File: config.mk
export PLATFORM = ihp-sg13g2
export DESIGN_NAME = busio
export DESIGN_NICKNAME = d
export VERILOG_FILES = /design/src/rtl/busio_pkg.sv /design/src/rtl/busio_lane.sv /design/src/rtl/busio.sv
export SDC_FILE = /design/constraint.sdc
export NUM_CORES = 1
export LEC_CHECK = 0
export BUFFER_PORTS_ARGS = -buffer_cell sg13g2_buf_4
export CAP_MARGIN = 20
export CORE_MARGIN = 20
export CORE_UTILIZATION = 45
export CTS_BUF_LIST = sg13g2_buf_4 sg13g2_buf_8
export DETAILED_ROUTE_END_ITERATION = 8
export GPL_ROUTABILITY_DRIVEN = 0
export PLACE_DENSITY = 0.76
export REMOVE_ABC_BUFFERS = 1
export SLEW_MARGIN = 20
export SYNTH_ARGS = -nofsm -noshare
export SYNTH_HDL_FRONTEND = slang
export SYNTH_HIERARCHICAL = 1
export SYNTH_SLANG_ARGS = --single-unit
File: constraint.sdc
create_clock -name clk -period 1.3 [get_ports clk]
set_input_delay 0.065 -clock clk [delete_from_list [all_inputs] [get_ports clk]]
set_output_delay 0.065 -clock clk [all_outputs]
set_load 0.01 [all_outputs]
File: src/rtl/busio_pkg.sv
// Shared encodings for the bus interface unit: access sizes, strobes, FSM states
// and the natural-alignment helpers used by busio and busio_lane.
package busio_pkg;
  localparam logic [1:0] SIZE_BYTE = 2'd0;
  localparam logic [1:0] SIZE_HALF = 2'd1;
  localparam logic [1:0] SIZE_WORD = 2'd2;

  localparam logic [3:0] STRB_NONE = 4'b0000;
  localparam logic [3:0] STRB_BYTE = 4'b0001;
  localparam logic [3:0] STRB_HALF = 4'b0011;
  localparam logic [3:0] STRB_WORD = 4'b1111;

  typedef enum logic [1:0] {
    IDLE  = 2'd0,
    FETCH = 2'd1,
    MEM   = 2'd2
  } state_t;

  // Low address bits snapped to the natural alignment of the access size.
  function automatic logic [1:0] align_off(input logic [1:0] size, input logic [1:0] a);
    case (size)
      SIZE_BYTE: return a;
      SIZE_HALF: return {a[1], 1'b0};
      default:   return 2'b00;
    endcase
  endfunction

  function automatic logic is_misaligned(input logic [1:0] size, input logic [1:0] a);
    return ((size == SIZE_HALF) && a[0]) || (size[1] && (a != 2'b00));
  endfunction
endpackage

File: src/rtl/busio_lane.sv
// Byte-lane steering: store strobes and replication, load extraction and
// sign/zero extension. Purely combinational; i_off must already be aligned.
module busio_lane
  import busio_pkg::*;
(
  input  logic [1:0]  i_size,
  input  logic [1:0]  i_off,
  input  logic        i_store,
  input  logic        i_signed,
  input  logic [31:0] i_store_data,
  input  logic [31:0] i_read_data,
  output logic [3:0]  o_strobe,
  output logic [31:0] o_write_data,
  output logic [31:0] o_load_data
);
  logic [31:0] w_rsh;
  logic [3:0]  w_strb;

  assign w_rsh = i_read_data >> {i_off, 3'b000};

  always_comb begin
    w_strb       = STRB_WORD;
    o_write_data = i_store_data;
    o_load_data  = i_read_data;
    case (i_size)
      SIZE_BYTE: begin
        w_strb       = STRB_BYTE << i_off;
        o_write_data = {4{i_store_data[7:0]}};
        o_load_data  = {{24{i_signed & w_rsh[7]}}, w_rsh[7:0]};
      end
      SIZE_HALF: begin
        w_strb       = STRB_HALF << i_off;
        o_write_data = {2{i_store_data[15:0]}};
        o_load_data  = {{16{i_signed & w_rsh[15]}}, w_rsh[15:0]};
      end
      default: ;
    endcase
    o_strobe = i_store ? w_strb : STRB_NONE;
  end
endmodule

File: src/rtl/busio.sv
// Bus interface unit: arbitrates fetch and memory-stage accesses onto one
// single-outstanding bus. Optional BUSIO_MISALIGN_CHECK_EN traps misaligned accesses.
module busio
  import busio_pkg::*;
#(
  parameter logic RESET_FETCH_VALID = 1'b0
) (
  input  logic        clk,
  input  logic        reset,
  input  logic [31:0] fetch_address,
  output logic [31:0] fetch_data,
  output logic        fetch_ready,
  input  logic [31:0] mem_address,
  input  logic [31:0] mem_store_data,
  input  logic [1:0]  mem_size,
  input  logic        mem_signed,
  input  logic        mem_load,
  input  logic        mem_store,
  input  logic        mem_advance,
  output logic [31:0] mem_load_data,
  output logic        mem_ready,
  output logic        mem_misaligned,
  output logic [31:0] ext_address,
  output logic [31:0] ext_write_data,
  output logic [3:0]  ext_write_strobe,
  output logic        ext_instruction,
  output logic        ext_valid,
  input  logic        ext_ready,
  input  logic [31:0] ext_read_data
);
  state_t      r_state, w_state_nx;
  logic        r_fbuf_valid;
  logic [29:0] r_fbuf_addr;
  logic [31:0] r_fbuf_data;
  logic        r_mdone, r_misal;
  logic [31:0] r_load_data;
  logic [31:0] r_ext_address, r_ext_write_data;
  logic [3:0]  r_ext_strobe;

  logic        w_mem_req, w_fetch_cmp, w_mem_cmp, w_decide, w_fhit;
  logic        w_misal, w_issue_mem, w_mis_set;
  logic [1:0]  w_off;
  logic [3:0]  w_strobe;
  logic [31:0] w_wdata, w_ldata;
  logic        w_unused;

  assign w_unused    = ^fetch_address[1:0];
  assign w_mem_req   = (mem_load | mem_store) & ~r_mdone;
  assign mem_ready   = r_mdone | ~(mem_load | mem_store);
  assign fetch_ready = r_fbuf_valid && (r_fbuf_addr == fetch_address[31:2]);
  assign fetch_data  = r_fbuf_data;
  assign w_fetch_cmp = (r_state == FETCH) && ext_ready;
  assign w_mem_cmp   = (r_state == MEM) && ext_ready;
  assign w_decide    = (r_state == IDLE) || w_fetch_cmp || w_mem_cmp;
  // A fetch completing this cycle counts as a hit so the same word is not refetched.
  assign w_fhit      = fetch_ready ||
                       (w_fetch_cmp && (r_ext_address[31:2] == fetch_address[31:2]));
  assign w_off       = align_off(mem_size, mem_address[1:0]);

`ifdef BUSIO_MISALIGN_CHECK_EN
  assign w_misal = is_misaligned(mem_size, mem_address[1:0]);
`else
  assign w_misal = 1'b0;
`endif

  // The request completing now has mdone about to set, so it must not re-issue.
  assign w_issue_mem    = w_mem_req && !w_misal && !w_mem_cmp;
  assign w_mis_set      = w_mem_req && w_misal && (r_state != MEM);
  assign mem_misaligned = r_mdone & r_misal;
  assign mem_load_data  = r_load_data;

  assign ext_valid        = (r_state != IDLE);
  assign ext_instruction  = (r_state == FETCH);
  assign ext_address      = r_ext_address;
  assign ext_write_data   = r_ext_write_data;
  assign ext_write_strobe = r_ext_strobe;

  busio_lane u_lane (
    .i_size       (mem_size),
    .i_off        (w_off),
    .i_store      (mem_store),
    .i_signed     (mem_signed),
    .i_store_data (mem_store_data),
    .i_read_data  (ext_read_data),
    .o_strobe     (w_strobe),
    .o_write_data (w_wdata),
    .o_load_data  (w_ldata)
  );

  always_comb begin
    w_state_nx = r_state;
    if (w_decide) begin
      if (w_issue_mem)  w_state_nx = MEM;
      else if (!w_fhit) w_state_nx = FETCH;
      else              w_state_nx = IDLE;
    end
  end

  always_ff @(posedge clk or negedge reset) begin
    if (!reset) r_state <= IDLE;
    else        r_state <= w_state_nx;
  end

  always_ff @(posedge clk or negedge reset) begin
    if (!reset) begin
      r_ext_address    <= '0;
      r_ext_write_data <= '0;
      r_ext_strobe     <= STRB_NONE;
    end else if (w_decide && (w_state_nx == MEM)) begin
      r_ext_address    <= {mem_address[31:2], 2'b00};
      r_ext_write_data <= w_wdata;
      r_ext_strobe     <= w_strobe;
    end else if (w_decide && (w_state_nx == FETCH)) begin
      r_ext_address    <= {fetch_address[31:2], 2'b00};
      r_ext_strobe     <= STRB_NONE;
    end
  end

  always_ff @(posedge clk or negedge reset) begin
    if (!reset) begin
      r_fbuf_valid <= RESET_FETCH_VALID;
      r_fbuf_addr  <= '0;
      r_fbuf_data  <= '0;
    end else if (w_fetch_cmp) begin
      r_fbuf_valid <= 1'b1;
      r_fbuf_addr  <= r_ext_address[31:2];
      r_fbuf_data  <= ext_read_data;
    end
  end

  always_ff @(posedge clk or negedge reset) begin
    if (!reset) begin
      r_mdone     <= 1'b0;
      r_misal     <= 1'b0;
      r_load_data <= '0;
    end else if (w_mem_cmp) begin
      r_mdone <= 1'b1;
      r_misal <= 1'b0;
      if (mem_load && !mem_store) r_load_data <= w_ldata;
    end else if (w_mis_set) begin
      r_mdone     <= 1'b1;
      r_misal     <= 1'b1;
      r_load_data <= '0;
    end else if (mem_advance) begin
      r_mdone <= 1'b0;
      r_misal <= 1'b0;
    end
  end
endmodule

# After elaboration in Yosys (flattened, before gate mapping)
# Cells that the tools add are included.
dict set report classes {
  eq_ne 7
  muxes 17
  reduce_logical 19
  n_shift 3
  bitwise_logic 8
}
# operator count
set op_table {}
lappend op_table {{32-bit 2-to-1 mux} 4}
lappend op_table {{32-bit case mux with 2 select lines} 2}
lappend op_table {{30-bit == test} 2}
lappend op_table {{32-bit by 5-bit right shift with 16-bit output} 1}
lappend op_table {{4-bit 2-to-1 mux} 3}
lappend op_table {{1-bit logical AND} 8}
lappend op_table {{4-bit case mux with 2 select lines} 1}
lappend op_table {{2-bit by 1-bit == test with 1-bit output (second input constant)} 3}
lappend op_table {{2-bit nonzero test} 3}
lappend op_table {{1-bit AND} 4}
lappend op_table {{2-bit == test (second input constant)} 2}
lappend op_table {{2-bit logical NOT} 2}
lappend op_table {{1-bit 2-to-1 mux} 4}
lappend op_table {{2-bit 2-to-1 mux} 2}
lappend op_table {{2-bit case mux with 2 select lines} 1}
lappend op_table {{1-bit by 2-bit left shift with 4-bit output (first input constant)} 1}
lappend op_table {{2-bit by 2-bit left shift with 4-bit output (first input constant)} 1}
lappend op_table {{1-bit logical OR} 3}
lappend op_table {{1-bit logical NOT} 2}
lappend op_table {{1-bit inverter} 2}
lappend op_table {{1-bit OR} 2}
lappend op_table {{2-bit AND reduction} 1}
dict set report word_totals {
  out_inout_bits 137
  regBits 167
  inputBits 137
}

# Logic depth before layout (Yosys ltp)
# Gate-level depths: netlist of the first run.
dict set report logic_depth {
  ltp_word 11
  depth_mapped 11
}

# By module
# Netlist of the first run, hierarchy kept.
# mod area_per_inst_um2 cells_per_inst instances seq_area_each_um2
set by_module_without_submodules {}
lappend by_module_without_submodules {busio 13836.6 617 1 8034.2}
lappend by_module_without_submodules {busio_lane 2040.7 209 1 0.0}

# Worst setup path after synthesis of the first run
# Ideal clock, no wire load.
dict set report synth_timing {
  path_kind {register to register}
  startpoint {register r_state[1]}
  endpoint {register r_ext_address[25], in the netlist ext_address[25]}
  setup_time_ns 0.121
  arrival_time_ns 1.090
  path_buffers 3
  setup_slack_ns 0.089
  path_stages_with_launch 10
  cell_sequence {dfrbpq_1 buf_4 nand3b_1 or4_1 nor4_2 a21o_1 buf_4 buf_8 nand3_1 nand4_1}
}
dict set report synth_between {
  elab_chain_cells 10
}
# element line_no
set synth_rtl {}
lappend synth_rtl {{from (decl)} busio.sv:31} ;# state_t r_state, w_state_nx;
lappend synth_rtl {{from (signal assigned)} busio.sv:101} ;# else r_state <= w_state_nx;
lappend synth_rtl {{2-bit by 1-bit == test with 1-bit output} busio.sv:52} ;# assign w_fetch_cmp = (r_state == FETCH) && ext_ready;
lappend synth_rtl {{1-bit logical AND} busio.sv:52}
lappend synth_rtl {{1-bit logical AND} busio.sv:57} ;# (w_fetch_cmp && (r_ext_address[31:2] == fetch_address[31:2]));
lappend synth_rtl {{1-bit logical OR} busio.sv:56} ;# assign w_fhit = fetch_ready ||
lappend synth_rtl {{1-bit 2-to-1 mux} busio.sv:94} ;# else if (!w_fhit) w_state_nx = FETCH;
lappend synth_rtl {{2-bit 2-to-1 mux} busio.sv:93} ;# if (w_issue_mem) w_state_nx = MEM;
lappend synth_rtl {{2-bit 2-to-1 mux} busio.sv:92} ;# if (w_decide) begin
lappend synth_rtl {{2-bit == test or 2-bit by 1-bit == test with 1-bit output (tied branches)} {busio.sv:109, busio.sv:113}}
lappend synth_rtl {{1-bit logical AND (on tied branches)} {busio.sv:109, busio.sv:113}}
lappend synth_rtl {{32-bit 2-to-1 mux or 2-bit nonzero test (tied branches)} n/a}
lappend synth_rtl {{to (signal assigned)} busio.sv:110} ;# r_ext_address <= {mem_address[31:2], 2'b00};
lappend synth_rtl {{to (signal assigned)} busio.sv:114} ;# r_ext_address <= {fetch_address[31:2], 2'b00};
lappend synth_rtl {{to (decl)} busio.sv:37} ;# logic [31:0] r_ext_address, r_ext_write_data;
# Several ways; a longest one is shown, not always the timed one.
# A chain may end at the register's enable or synchronous reset.

# Worst setup path in the final report of the first run
dict set report layout_timing {
  startpoint {register r_fbuf_addr[20]}
  endpoint {output port fetch_ready}
}
dict set report layout_between {
  elab_chain_cells 2
}
# element line_no
set layout_rtl {}
lappend layout_rtl {{from (decl)} busio.sv:33} ;# logic [29:0] r_fbuf_addr;
lappend layout_rtl {{from (signal assigned)} busio.sv:126} ;# r_fbuf_addr <= r_ext_address[31:2];
lappend layout_rtl {{30-bit == test} busio.sv:50} ;# assign fetch_ready = r_fbuf_valid && (r_fbuf_addr == fetch_address[31:2]);
lappend layout_rtl {{1-bit logical AND} busio.sv:50}
lappend layout_rtl {{to (decl)} busio.sv:12} ;# output logic fetch_ready,
# No other way between the ends.

==> results of run 1 <==
==> cells in the final DEF (no fill, tap or decap), drive strengths merged <==
cell,netlist,layout
or2,2,2
nand2b,9,9
buf,70,522
a221oi,5,5
a21o,3,3
nand3,70,70
nand3b,32,32
dlygate4sd3,0,88
mux2,148,148
o21ai,48,48
nor4,11,11
xnor2,40,40
tielo,1,3
a22oi,14,14
and2,11,11
nor2,10,10
a21oi,11,11
nor2b,7,7
or4,2,2
nand4,43,43
xor2,21,21
and4,1,1
nand2,67,67
nor3,11,11
dfrbpq,164,164
inv,25,29
==> cells by family after synthesis <==
family                 Yosys count  share of synthesized area [%]
buffers and inverters           95                           5.20
multiplexers                   148                           16.9
AND/OR/NAND/NOR                276                           16.6
other                            1                         0.0457
flip-flops                     164                           50.6
AO/OA/AOI/OAI                   81                           5.02
XOR/XNOR                        61                           5.58
==> worst reg2reg max path, stage delays in order, from the launching register on <==
cell and delay (ns):
dfrbpq_2 0.19, xnor2_1 0.10, buf_1 0.10, and4_1 0.16
nand4_1 0.14, nor4_2 0.14, buf_2 0.13, buf_16 0.09
buf_16 0.08, nand3_1 0.11, nand4_1 0.08
==> sequential cells by signal, indices dropped and copies added, names as in the netlist <==
name	cells
ext_write_data	32
fetch_data	32
mem_load_data	32
ext_address	30
r_fbuf_addr	30
ext_write_strobe	4
r_state	2
r_fbuf_valid	1
r_mdone	1
==> what timing repair did <==
item	in CTS	in global routing
gates cloned	0	0
hold buffers	87	1
pin swaps	29	25
setup buffers	1	3
resized for setup	23	23
setup endpoints to repair	44	76
endpoints found under the hold margin	71	1
==> final cells by class <==
cell class	instances	area, um2
fill	1423	10100
sequential	164	8040
timing repair buffer	561	7480
multi-input combinational	566	7070
clock buffer	49	1160
inverter	25	136
clock inverter	4	21.8
tie	3	21.8
==> synth_stat cells (5+ instances only) <==
master	count
o21ai_1	48
a21oi_1	11
buf_2	18
nand2_1	67
buf_1	39
mux2_1	148
xnor2_1	40
and2_1	11
buf_4	7
nor4_1	8
nor2_1	9
a221oi_1	5
inv_1	25
nand3_1	70
nand3b_1	32
nor3_1	10
nor2b_1	6
dfrbpq_1	164
a22oi_1	14
buf_8	6
nand4_1	43
nand2b_1	9
xor2_1	21
==> worst max path at each step <==
| stage | from | to | cells past startpoint |
|---|---|---|---|
| global route | r_fbuf_addr[28]$_DFFE_PN0P_ | fetch_ready | 8 |
| global placement | r_fbuf_addr[10]$_DFFE_PN0P_ | ext_address[13]$_DFFE_PN0P_ | 8 |
| CTS | r_fbuf_addr[20]$_DFFE_PN0P_ | fetch_ready | 8 |
| finish | r_fbuf_addr[20]$_DFFE_PN0P_ | fetch_ready | 8 |
| floorplan | r_state[1]$_DFF_PN0_ | r_state[0]$_DFF_PN0_ | 6 |
| detailed placement | r_fbuf_addr[29]$_DFFE_PN0P_ | ext_address[23]$_DFFE_PN0P_ | 8 |
==> where the power goes <==
| group | total, mW | internal (mW) | switching (mW) |
|---|---|---|---|
| Sequential | 11.1 | 10.2 | 0.908 |
| Clock | 4.26 | 2.76 | 1.49 |
| Combinational | 8.27 | 4.78 | 3.50 |
| Total | 23.6 | 17.7 | 5.90 |
==> layer usage <==
layer | global-route usage, % | vias up | routed length, um | part of all wire [%]
Metal5 | 0 | - | 18 | 0.041
Metal4 | 0.288 | 2 | 1500 | 3.4
Metal3 | 17.2 | 258 | 19300 | 44
Metal2 | 27.8 | 3886 | 22700 | 52
Metal1 | - | 4155 | - | -
==> out/results.ini, run 1 <==
[sta]
fmax_mhz = 656
setup_tns_ns = -2.91
drv_fanout = 1
finalCritPeriodShare_pct = 117
setup_viol_count_final = 36
maxSlewHeadroom_pct = 86.8
timing.final.hold_violations = 0
fin_skew_ns = 0.00805
fin_ws_ns = -0.224
drv_slew = 0
rsz0062_at_grt = yes
whs_ns = 0.0164
worstMarginPinSlew_ns = 0.331
period_minus_slack_ns = 1.52

[floorplan]
fp-row-count = 48
chipWidth_um = 228
core-area_um2 = 34100
start_util_pct = 46.6
taps = 0
pin_count = 274
die_h_um = 228
die-area_um2 = 51900

[worst_setup_path]
rrSetupSlack_ns = -0.13
path_max_fanout = 2
arrival_ns = 1.46
rr_startpoint = r_fbuf_addr[28]$_DFFE_PN0P_
path_delay_family = simple AND/OR/NAND/NOR gates
cp.required_ns = 1.24
path_class = flip-flop to output port
reg2reg_depth = 10
end_kind = output port
critPathLaunchType = flip-flop
critPathBufInv = 3
cp_cell_sequence = xnor2_1, buf_1, nand4_1, nor4_2, nand3_1, nor4_2, buf_2, buf_8
max_stage_delay_ns = 0.20
r2r-end = ext_address[28]$_DFFE_PN0P_
cp_slowest_cell = nor4_2
worst_path_most_repeated_cell = nor4_2

[power]
ir_worst_vdd_uv = 10800
finalPower_mw = 23.6
leakage_nw = 886
pwr_density_cell_nw_per_um2 = 988

[detailed_routing]
drtIter0Drc = 438
drt-total-wl_mm = 43.5
drcViolationCount = 0
drtPass1Iterations = 5
wl_per_cell_um = 31.7
num_vias = 8301
antenna_left = 0
vias_per_cell = 6.05

[place]
dp_slack_ns = -0.136
io_buffers = 268
dpl.hpwl_mm = 34.1
placed_cells = 1228
dpl-instance-area_um2 = 20900

[cts]
htreeDepth = 5
cts_buffers = 49
clock_path_buffers = 3
cts_sinks = 164
cts_tree = done
clk_latency_ns = 0.31
clockRootBuffer = buf_8
clkTransAtPathRegs_ns = 0.03

[layout]
final_util_pct = 70.3
diodes = 0
final_nets = 1507
postLayoutCellArea_um2 = 23900
drive_above_1_share_pct = 29.0
instances_no_fill = 1372
syn_to_final_growth_pct = 50.7

[status]
status = finished with violations
violations = max-fanout violations, negative setup slack

[hold_path]
hp-start = fetch_address[18]
min_to = ext_address[18]$_DFFE_PN0P_
hold_depth = 3
worstHoldPathType = input pin to flip-flop

[global_routing]
antenna_found_initial = 0
grt_max_degree = 17
grt_pass1_vias = 8606
gr-total-overflow = 0
grt_usage_pct = 11.0
grt_pass1_wl_mm = 64.4

[yosys]
syn_inst = 826
synth_area_um2 = 15900
yosys_warnings = 4
ys_seq_elements = 164
synth.distinct_cells = 32
synthTopCellsByArea = dfrbpq_1 (51%), mux2_1 (17%), nand3_1 (4.0%), xnor2_1 (3.7%), nand2_1 (3.1%)
yosys.area.top_type = dfrbpq_1
syn_avg_cell_area_um2 = 19.2
synthDominantCellAreaShare_pct = 50.6
yosys_most_used_dff = dfrbpq_1
synth-seq-area-share_pct = 50.6

[job]
maxCapViolations = 0

Note: power is estimated with default switching activity, not from simulation.
==> run 2, diff against run 1 <==
PLACE_DENSITY = 0.8   (was 0.76)
==> run 2 against run 1 <==
  * Cell area grew 2.0%
  * Critical path type is now flip-flop to flip-flop
  * First-iteration DRC count grew 29%
  * Critical endpoint is now ext_address[18]$_DFFE_PN0P_
  * Core utilization grew 1.4 points
  * Flip-flop and latch count is the same
  * Maximum frequency grew 0.80%
  * Non-clock buffer count grew 27
  * Sequential share of layout area shrank 0.67 points
  * Critical path depth grew 1
  * Clock skew grew 0.0017 ns
  * Sequential power is essentially flat
  * The flow still finishes with violations (max-fanout violations, negative setup slack)
  * Count of clock-buffer cells in the layout is the same
==> out/results.ini, run 2 (synthesized netlist as in run 1, its figures left out) <==
[status]
status = finished with violations
violations = max-fanout violations, negative setup slack

[worst_setup_path]
arrival_ns = 1.69  ; +0.23 ns
path_class = flip-flop to flip-flop
cp.required_ns = 1.48  ; +0.24 ns
end_kind = flip-flop
critPathLaunchType = flip-flop
path_max_fanout = 8  ; +6

[floorplan]
chipWidth_um = 228  ; unchanged
taps = 0  ; unchanged
die-area_um2 = 51900  ; unchanged
pin_count = 274  ; unchanged
fp-row-count = 48  ; unchanged
die_h_um = 228  ; unchanged
core-area_um2 = 34100  ; unchanged
start_util_pct = 46.6  ; unchanged

[layout]
drive_above_1_share_pct = 29.6  ; +0.58 points
final_cell_mix = buf_4 (274), dfrbpq_1 (160), buf_1 (149)
diodes = 0  ; unchanged
instances_no_fill = 1399  ; +2.0%
syn_to_final_growth_pct = 53.8
final_util_pct = 71.7  ; +1.4 points
fillers = 1320  ; -7.2%
final_common_cell = buf_4
postLayoutCellArea_um2 = 24400  ; +2.0%
final_nets = 1534  ; +1.8%

[cts]
clkTransAtPathRegs_ns = 0.03  ; about the same
clockRootBuffer = buf_8
clk_latency_ns = 0.31  ; about the same
cts_tree = done
cts_sinks = 164  ; unchanged
cts_buffers = 49  ; unchanged
htreeDepth = 5  ; unchanged
clock_path_buffers = 3  ; unchanged

[detailed_routing]
drtPass1Iterations = 4  ; -1
antenna_left = 0  ; unchanged
drtIter0Drc = 563  ; +29%
drcViolationCount = 0  ; unchanged
vias_per_cell = 6.24  ; +3.1%
wl_per_cell_um = 34.0  ; +7.2%
num_vias = 8723  ; +5.1%
drt-total-wl_mm = 47.6  ; +9.3%

[global_routing]
grt_pass1_vias = 9027  ; +4.9%
grt_max_degree = 17  ; unchanged
antenna_found_initial = 0  ; unchanged
grt_usage_pct = 11.8  ; +0.75 points
gr-total-overflow = 0  ; unchanged
grt_pass1_wl_mm = 69.1  ; +7.2%

[power]
pwr_density_cell_nw_per_um2 = 1000  ; +1.4%
leakage_nw = 885  ; -0.21%
ir_worst_vdd_uv = 13300  ; +23%

[sta]
drv_fanout = 1  ; unchanged
rsz0062_at_grt = yes
fmax_mhz = 661  ; +0.80%
worstMarginPinSlew_ns = 0.279  ; -0.0525 ns
maxSlewHeadroom_pct = 88.9  ; +2.1 points
setup_viol_count_final = 36  ; unchanged
drv_slew = 0  ; unchanged
whs_ns = 0.0210  ; +0.00462 ns
timing.final.hold_violations = 0  ; unchanged
fin_skew_ns = 0.00975  ; +0.00170 ns
fin_ws_ns = -0.212  ; +0.0120 ns
finalCritPeriodShare_pct = 116  ; -0.93 points
period_minus_slack_ns = 1.51  ; -0.0120 ns

[place]
placed_cells = 1239  ; +0.90%
io_buffers = 268  ; unchanged
dpl.hpwl_mm = 34.9  ; +2.6%
dpl-instance-area_um2 = 21100  ; +1.2%

[hold_path]
worstHoldPathType = input pin to flip-flop

[job]
maxCapViolations = 0  ; unchanged

==> run 2: cell types whose count changed in the layout (fill, tap and decap cells not counted) <==
cell / before / now
buf_8: 63 / 80
buf_1: 141 / 149
buf_2: 31 / 36
buf_4: 279 / 274
a21o_1: 2 / 3
a21o_2: 1 / 0
buf_16: 8 / 9
dlygate4sd3_1: 88 / 89
nor2b_1: 5 / 6
nor2b_2: 2 / 1
==> run 2: area by class of cell <==
class	instances	area, um2	area share [%]
Inverter	25	136	0.557
Tie cell	3	21.8	0.0892
Clock buffer	49	1160	4.73
Multi-Input combinational cell	566	7060	28.9
Clock inverter	4	21.8	0.0892
Sequential cell	164	8040	32.9
Timing Repair Buffer	588	7980	32.7
==> run 2: worst paths after layout <==
path,start,to,slack [ns],cells after the start
min,fetch_address[19],ext_address[19]$_DFFE_PN0P_,0.02,3
max reg2reg,ext_address[26]$_DFFE_PN0P_,ext_address[18]$_DFFE_PN0P_,-0.21,9
min reg2reg,r_fbuf_valid$_DFFE_PN0P_,r_fbuf_valid$_DFFE_PN0P_,0.31,1
max,ext_address[26]$_DFFE_PN0P_,ext_address[18]$_DFFE_PN0P_,-0.21,9
max in group asynchronous,reset,mem_load_data[29]$_DFFE_PN0P_,0.76,3
min in group asynchronous,reset,r_fbuf_addr[29]$_DFFE_PN0P_,0.07,2
==> run 2: metal layers <==
metal,wire length [um],vias up,share of wire [%],track usage [%]
Metal5,45,-,0.095,0.0470
Metal4,2360,2,5.0,0.543
Metal3,21500,349,45,19.0
Metal2,23700,4150,50,28.6
Metal1,-,4222,-,-
==> run 2: through the flow <==
stage	setup TNS, ns	power, mW	setup slack, ns
2_1_floorplan	-224.30	14.6	-2.31
3_3_place_gp	-3.86	19.0	-0.112
3_5_place_dp	-5.51	19.2	-0.151
4_1_cts	-2.92	24.1	-0.149
5_1_grt	-7.77	25.5	-0.272
6_report	-5.47	24.5	-0.212
==> run 2: power by group <==
group	internal (mW)	switching, mW
logic	5.15	3.79
clock network	2.77	1.58
registers	10.2	0.977
total	18.1	6.34
==> run 2: repair_timing <==
item | in CTS | in global routing
hold buffers | 83 | 6
endpoints found under the setup margin | 40 | 89
resized for setup | 35 | 29
endpoints found under the hold margin | 69 | 6
setup buffers | 9 | 11
pin swaps | 41 | 22
==> run 2: critical path: stages (launching register included) <==
cell      delay, ns
dfrbpq_1       0.18
xnor2_1        0.15
nand4_1        0.18
nor4_2         0.18
buf_2          0.12
a21o_1         0.17
buf_8          0.13
buf_16         0.09
nand3_1        0.10
nand4_1        0.08
==> run 3, diff against run 2 <==
CORE_MARGIN = 25   (was 20)
==> run 3 against run 2 <==
  * The run still ends with max-fanout violations, negative setup slack unresolved
  * Cell count is 1.0% lower
  * Flip-flop and latch count stayed put
  * First-iteration DRC count is 16% higher
  * Non-clock buffer count is 14 lower
  * Clock power hardly changed
  * Largest cell class unchanged
  * Largest power group unchanged
==> out/results.ini, run 3 (synthesized netlist as in run 1, its figures left out) <==
[cts]
clk_latency_ns = 0.31  ; about the same
htreeDepth = 5  ; unchanged
clockRootBuffer = buf_8
clock_path_buffers = 3  ; unchanged
cts_tree = done
cts_buffers = 49  ; unchanged
clkTransAtPathRegs_ns = 0.03  ; about the same
cts_sinks = 164  ; unchanged

[detailed_routing]
drtPass1Iterations = 4  ; unchanged
metal2Wirelength_mm = 24.9  ; +5.0%
drt-total-wl_mm = 47.9  ; +0.71%
drtIter0Drc = 654  ; +16%
metal3_length_mm = 20.8  ; -3.2%
wl_metal4_mm = 2.25  ; -4.5%
antenna_left = 0  ; unchanged
drcViolationCount = 0  ; unchanged
vias_per_cell = 6.21  ; -0.34%
routed.top_layer = Metal4
num_vias = 8606  ; -1.3%
wl_per_cell_um = 34.6  ; +1.7%

[layout]
final_cell_mix = buf_4 (279), dfrbpq_1 (163), mux2_1 (148)
drive_above_1_share_pct = 29.9  ; +0.30 points
final_common_cell = buf_4
syn_to_final_growth_pct = 52.6
final_nets = 1520  ; -0.91%
diodes = 0  ; unchanged

[floorplan]
taps = 0  ; unchanged
start_util_pct = 45.8  ; -0.83 points
die-area_um2 = 56600  ; +9.0%
pin_count = 274  ; unchanged
die_h_um = 238  ; +4.4%
chipWidth_um = 238  ; +4.4%
core-area_um2 = 34700  ; +1.8%
fp-row-count = 49  ; +2.1%

[power]
leakage_nw = 931  ; +5.2%
ir_worst_vdd_uv = 14500  ; +9.4%
pwr-share-comb_pct = 35.8  ; -0.7 points
p_clk_share_pct = 17.9  ; about the same
switching_power_mw = 6.24  ; -1.5%
p_sw_share_pct = 25.9  ; about the same
internal_power_mw = 17.8  ; -1.5%
finalPower_mw = 24.1  ; -1.5%
p_seq_share_pct = 46.3  ; +0.6 points
pwr_density_cell_nw_per_um2 = 994  ; -0.73%

[place]
io_buffers = 268  ; unchanged
dpl.hpwl_mm = 35.8  ; +2.6%

[worst_setup_path]
path_class = flip-flop to flip-flop
arrival_ns = 1.71  ; +0.02 ns
cp.required_ns = 1.46  ; -0.02 ns
rrSetupSlack_ns = -0.25  ; -0.04 ns
path_max_fanout = 7  ; -1
end_kind = flip-flop
critPathLaunchType = flip-flop

[global_routing]
antenna_found_initial = 0  ; unchanged
grt_usage_pct = 11.0  ; -0.82 points
grt_max_degree = 17  ; unchanged
gr-total-overflow = 0  ; unchanged
grt_pass1_vias = 8879  ; -1.6%
grt_pass1_wl_mm = 70.9  ; +2.6%

[sta]
timing.final.hold_violations = 0  ; unchanged
whs_ns = 0.0205  ; -0.000494 ns
rsz0062_at_grt = yes
period_minus_slack_ns = 1.55  ; +0.0383 ns
worstMarginPinSlew_ns = 0.244  ; -0.0348 ns
drv_fanout = 1  ; unchanged
drv_slew = 0  ; unchanged
fmax_mhz = 645  ; -2.5%
setup_viol_count_final = 36  ; unchanged
fin_ws_ns = -0.251  ; -0.0383 ns
finalCritPeriodShare_pct = 119  ; +2.9 points
fin_skew_ns = 0.00822  ; -0.00152 ns
maxSlewHeadroom_pct = 90.3  ; +1.4 points

[hold_path]
worstHoldPathType = input pin to flip-flop

[job]
maxCapViolations = 0  ; unchanged

[status]
status = finished with violations
violations = max-fanout violations, negative setup slack

## run 3: cell types whose count changed in the layout (fill, tap and decap cells not counted), moves of 3 or more
cell	previous run	this run
buf_8	80	76
buf_1	149	135
dfrbpq_1	160	163
dfrbpq_2	4	1
buf_4	274	279
buf_2	36	40
dlygate4sd3_1	89	84
## run 3: power by group through the flow
stage	Clock [mW]	Sequential [mW]	Combinational (mW)
after floorplan	0	11.4	3.18
after global placement	0	11.1	8.05
after detailed placement	0	11.1	8.22
after CTS	4.29	11.1	8.47
after global routing	4.54	11.3	9.20
final	4.31	11.2	8.62
## run 3: timing repair
action                                  4_1_cts  5_1_grt
cloned                                        0        0
gates resized for setup                      23       15
hold buffers                                 84        0
setup buffers                                 2        2
hold endpoints to repair                     69        0
endpoints found under the setup margin       60       95
pin swaps                                    11        3
## run 3: per-stage QoR
stage / setup TNS (ns) / area [um2] / instances / utilization, % / worst slack, ns
after floorplan: -224.30 / 15200 / 758 / - / -2.31
after CTS: -4.86 / 24000 / 1383 / 69.3 / -0.177
final: -6.58 / 24200 / 1385 / 69.9 / -0.251
after global placement: -3.14 / 21300 / 1244 / 61.3 / -0.0846
after detailed placement: -5.50 / 21300 / 1244 / 61.3 / -0.110
after global routing: -9.89 / 24200 / 1385 / 69.9 / -0.329
## run 3: area by class of cell
| cell class | count | area, um2 |
|---|---|---|
| Tie cell | 3 | 21.8 |
| Inverter | 25 | 136 |
| Multi-Input combinational cell | 566 | 7040 |
| Clock inverter | 4 | 21.8 |
| Fill cell | 1387 | 10400 |
| Clock buffer | 49 | 1160 |
| Timing Repair Buffer | 574 | 7810 |
| Sequential cell | 164 | 8040 |
## run 3: worst max-delay path: stages (launching register included)
cell and delay, ns:
dfrbpq_2 0.18, xnor2_1 0.12, buf_1 0.11, and4_1 0.16
nand4_1 0.14, nor4_2 0.22, buf_8 0.18, buf_16 0.09
nand3b_1 0.08, nand4_1 0.13
## run 3: per-layer routing
| layer | vias to the layer above | global-route usage (%) |
|---|---|---|
| Metal2 | 4075 | 27.8 |
| Metal5 | - | 0 |
| Metal3 | 341 | 17.0 |
| Metal4 | 0 | 0.204 |
| Metal1 | 4190 | - |
## run 3: worst paths after layout
path	startpoint	endpoint	cells after the start
min in group asynchronous	reset	fetch_data[12]$_DFFE_PN0P_	2
max in group asynchronous	reset	mem_load_data[16]$_DFFE_PN0P_	4
hold reg to reg	r_fbuf_valid$_DFFE_PN0P_	r_fbuf_valid$_DFFE_PN0P_	1
setup / recovery	r_fbuf_addr[28]$_DFFE_PN0P_	ext_address[2]$_DFFE_PN0P_	9
hold / removal	mem_address[4]	ext_address[4]$_DFFE_PN0P_	3
setup reg to reg	r_fbuf_addr[28]$_DFFE_PN0P_	ext_address[2]$_DFFE_PN0P_	9
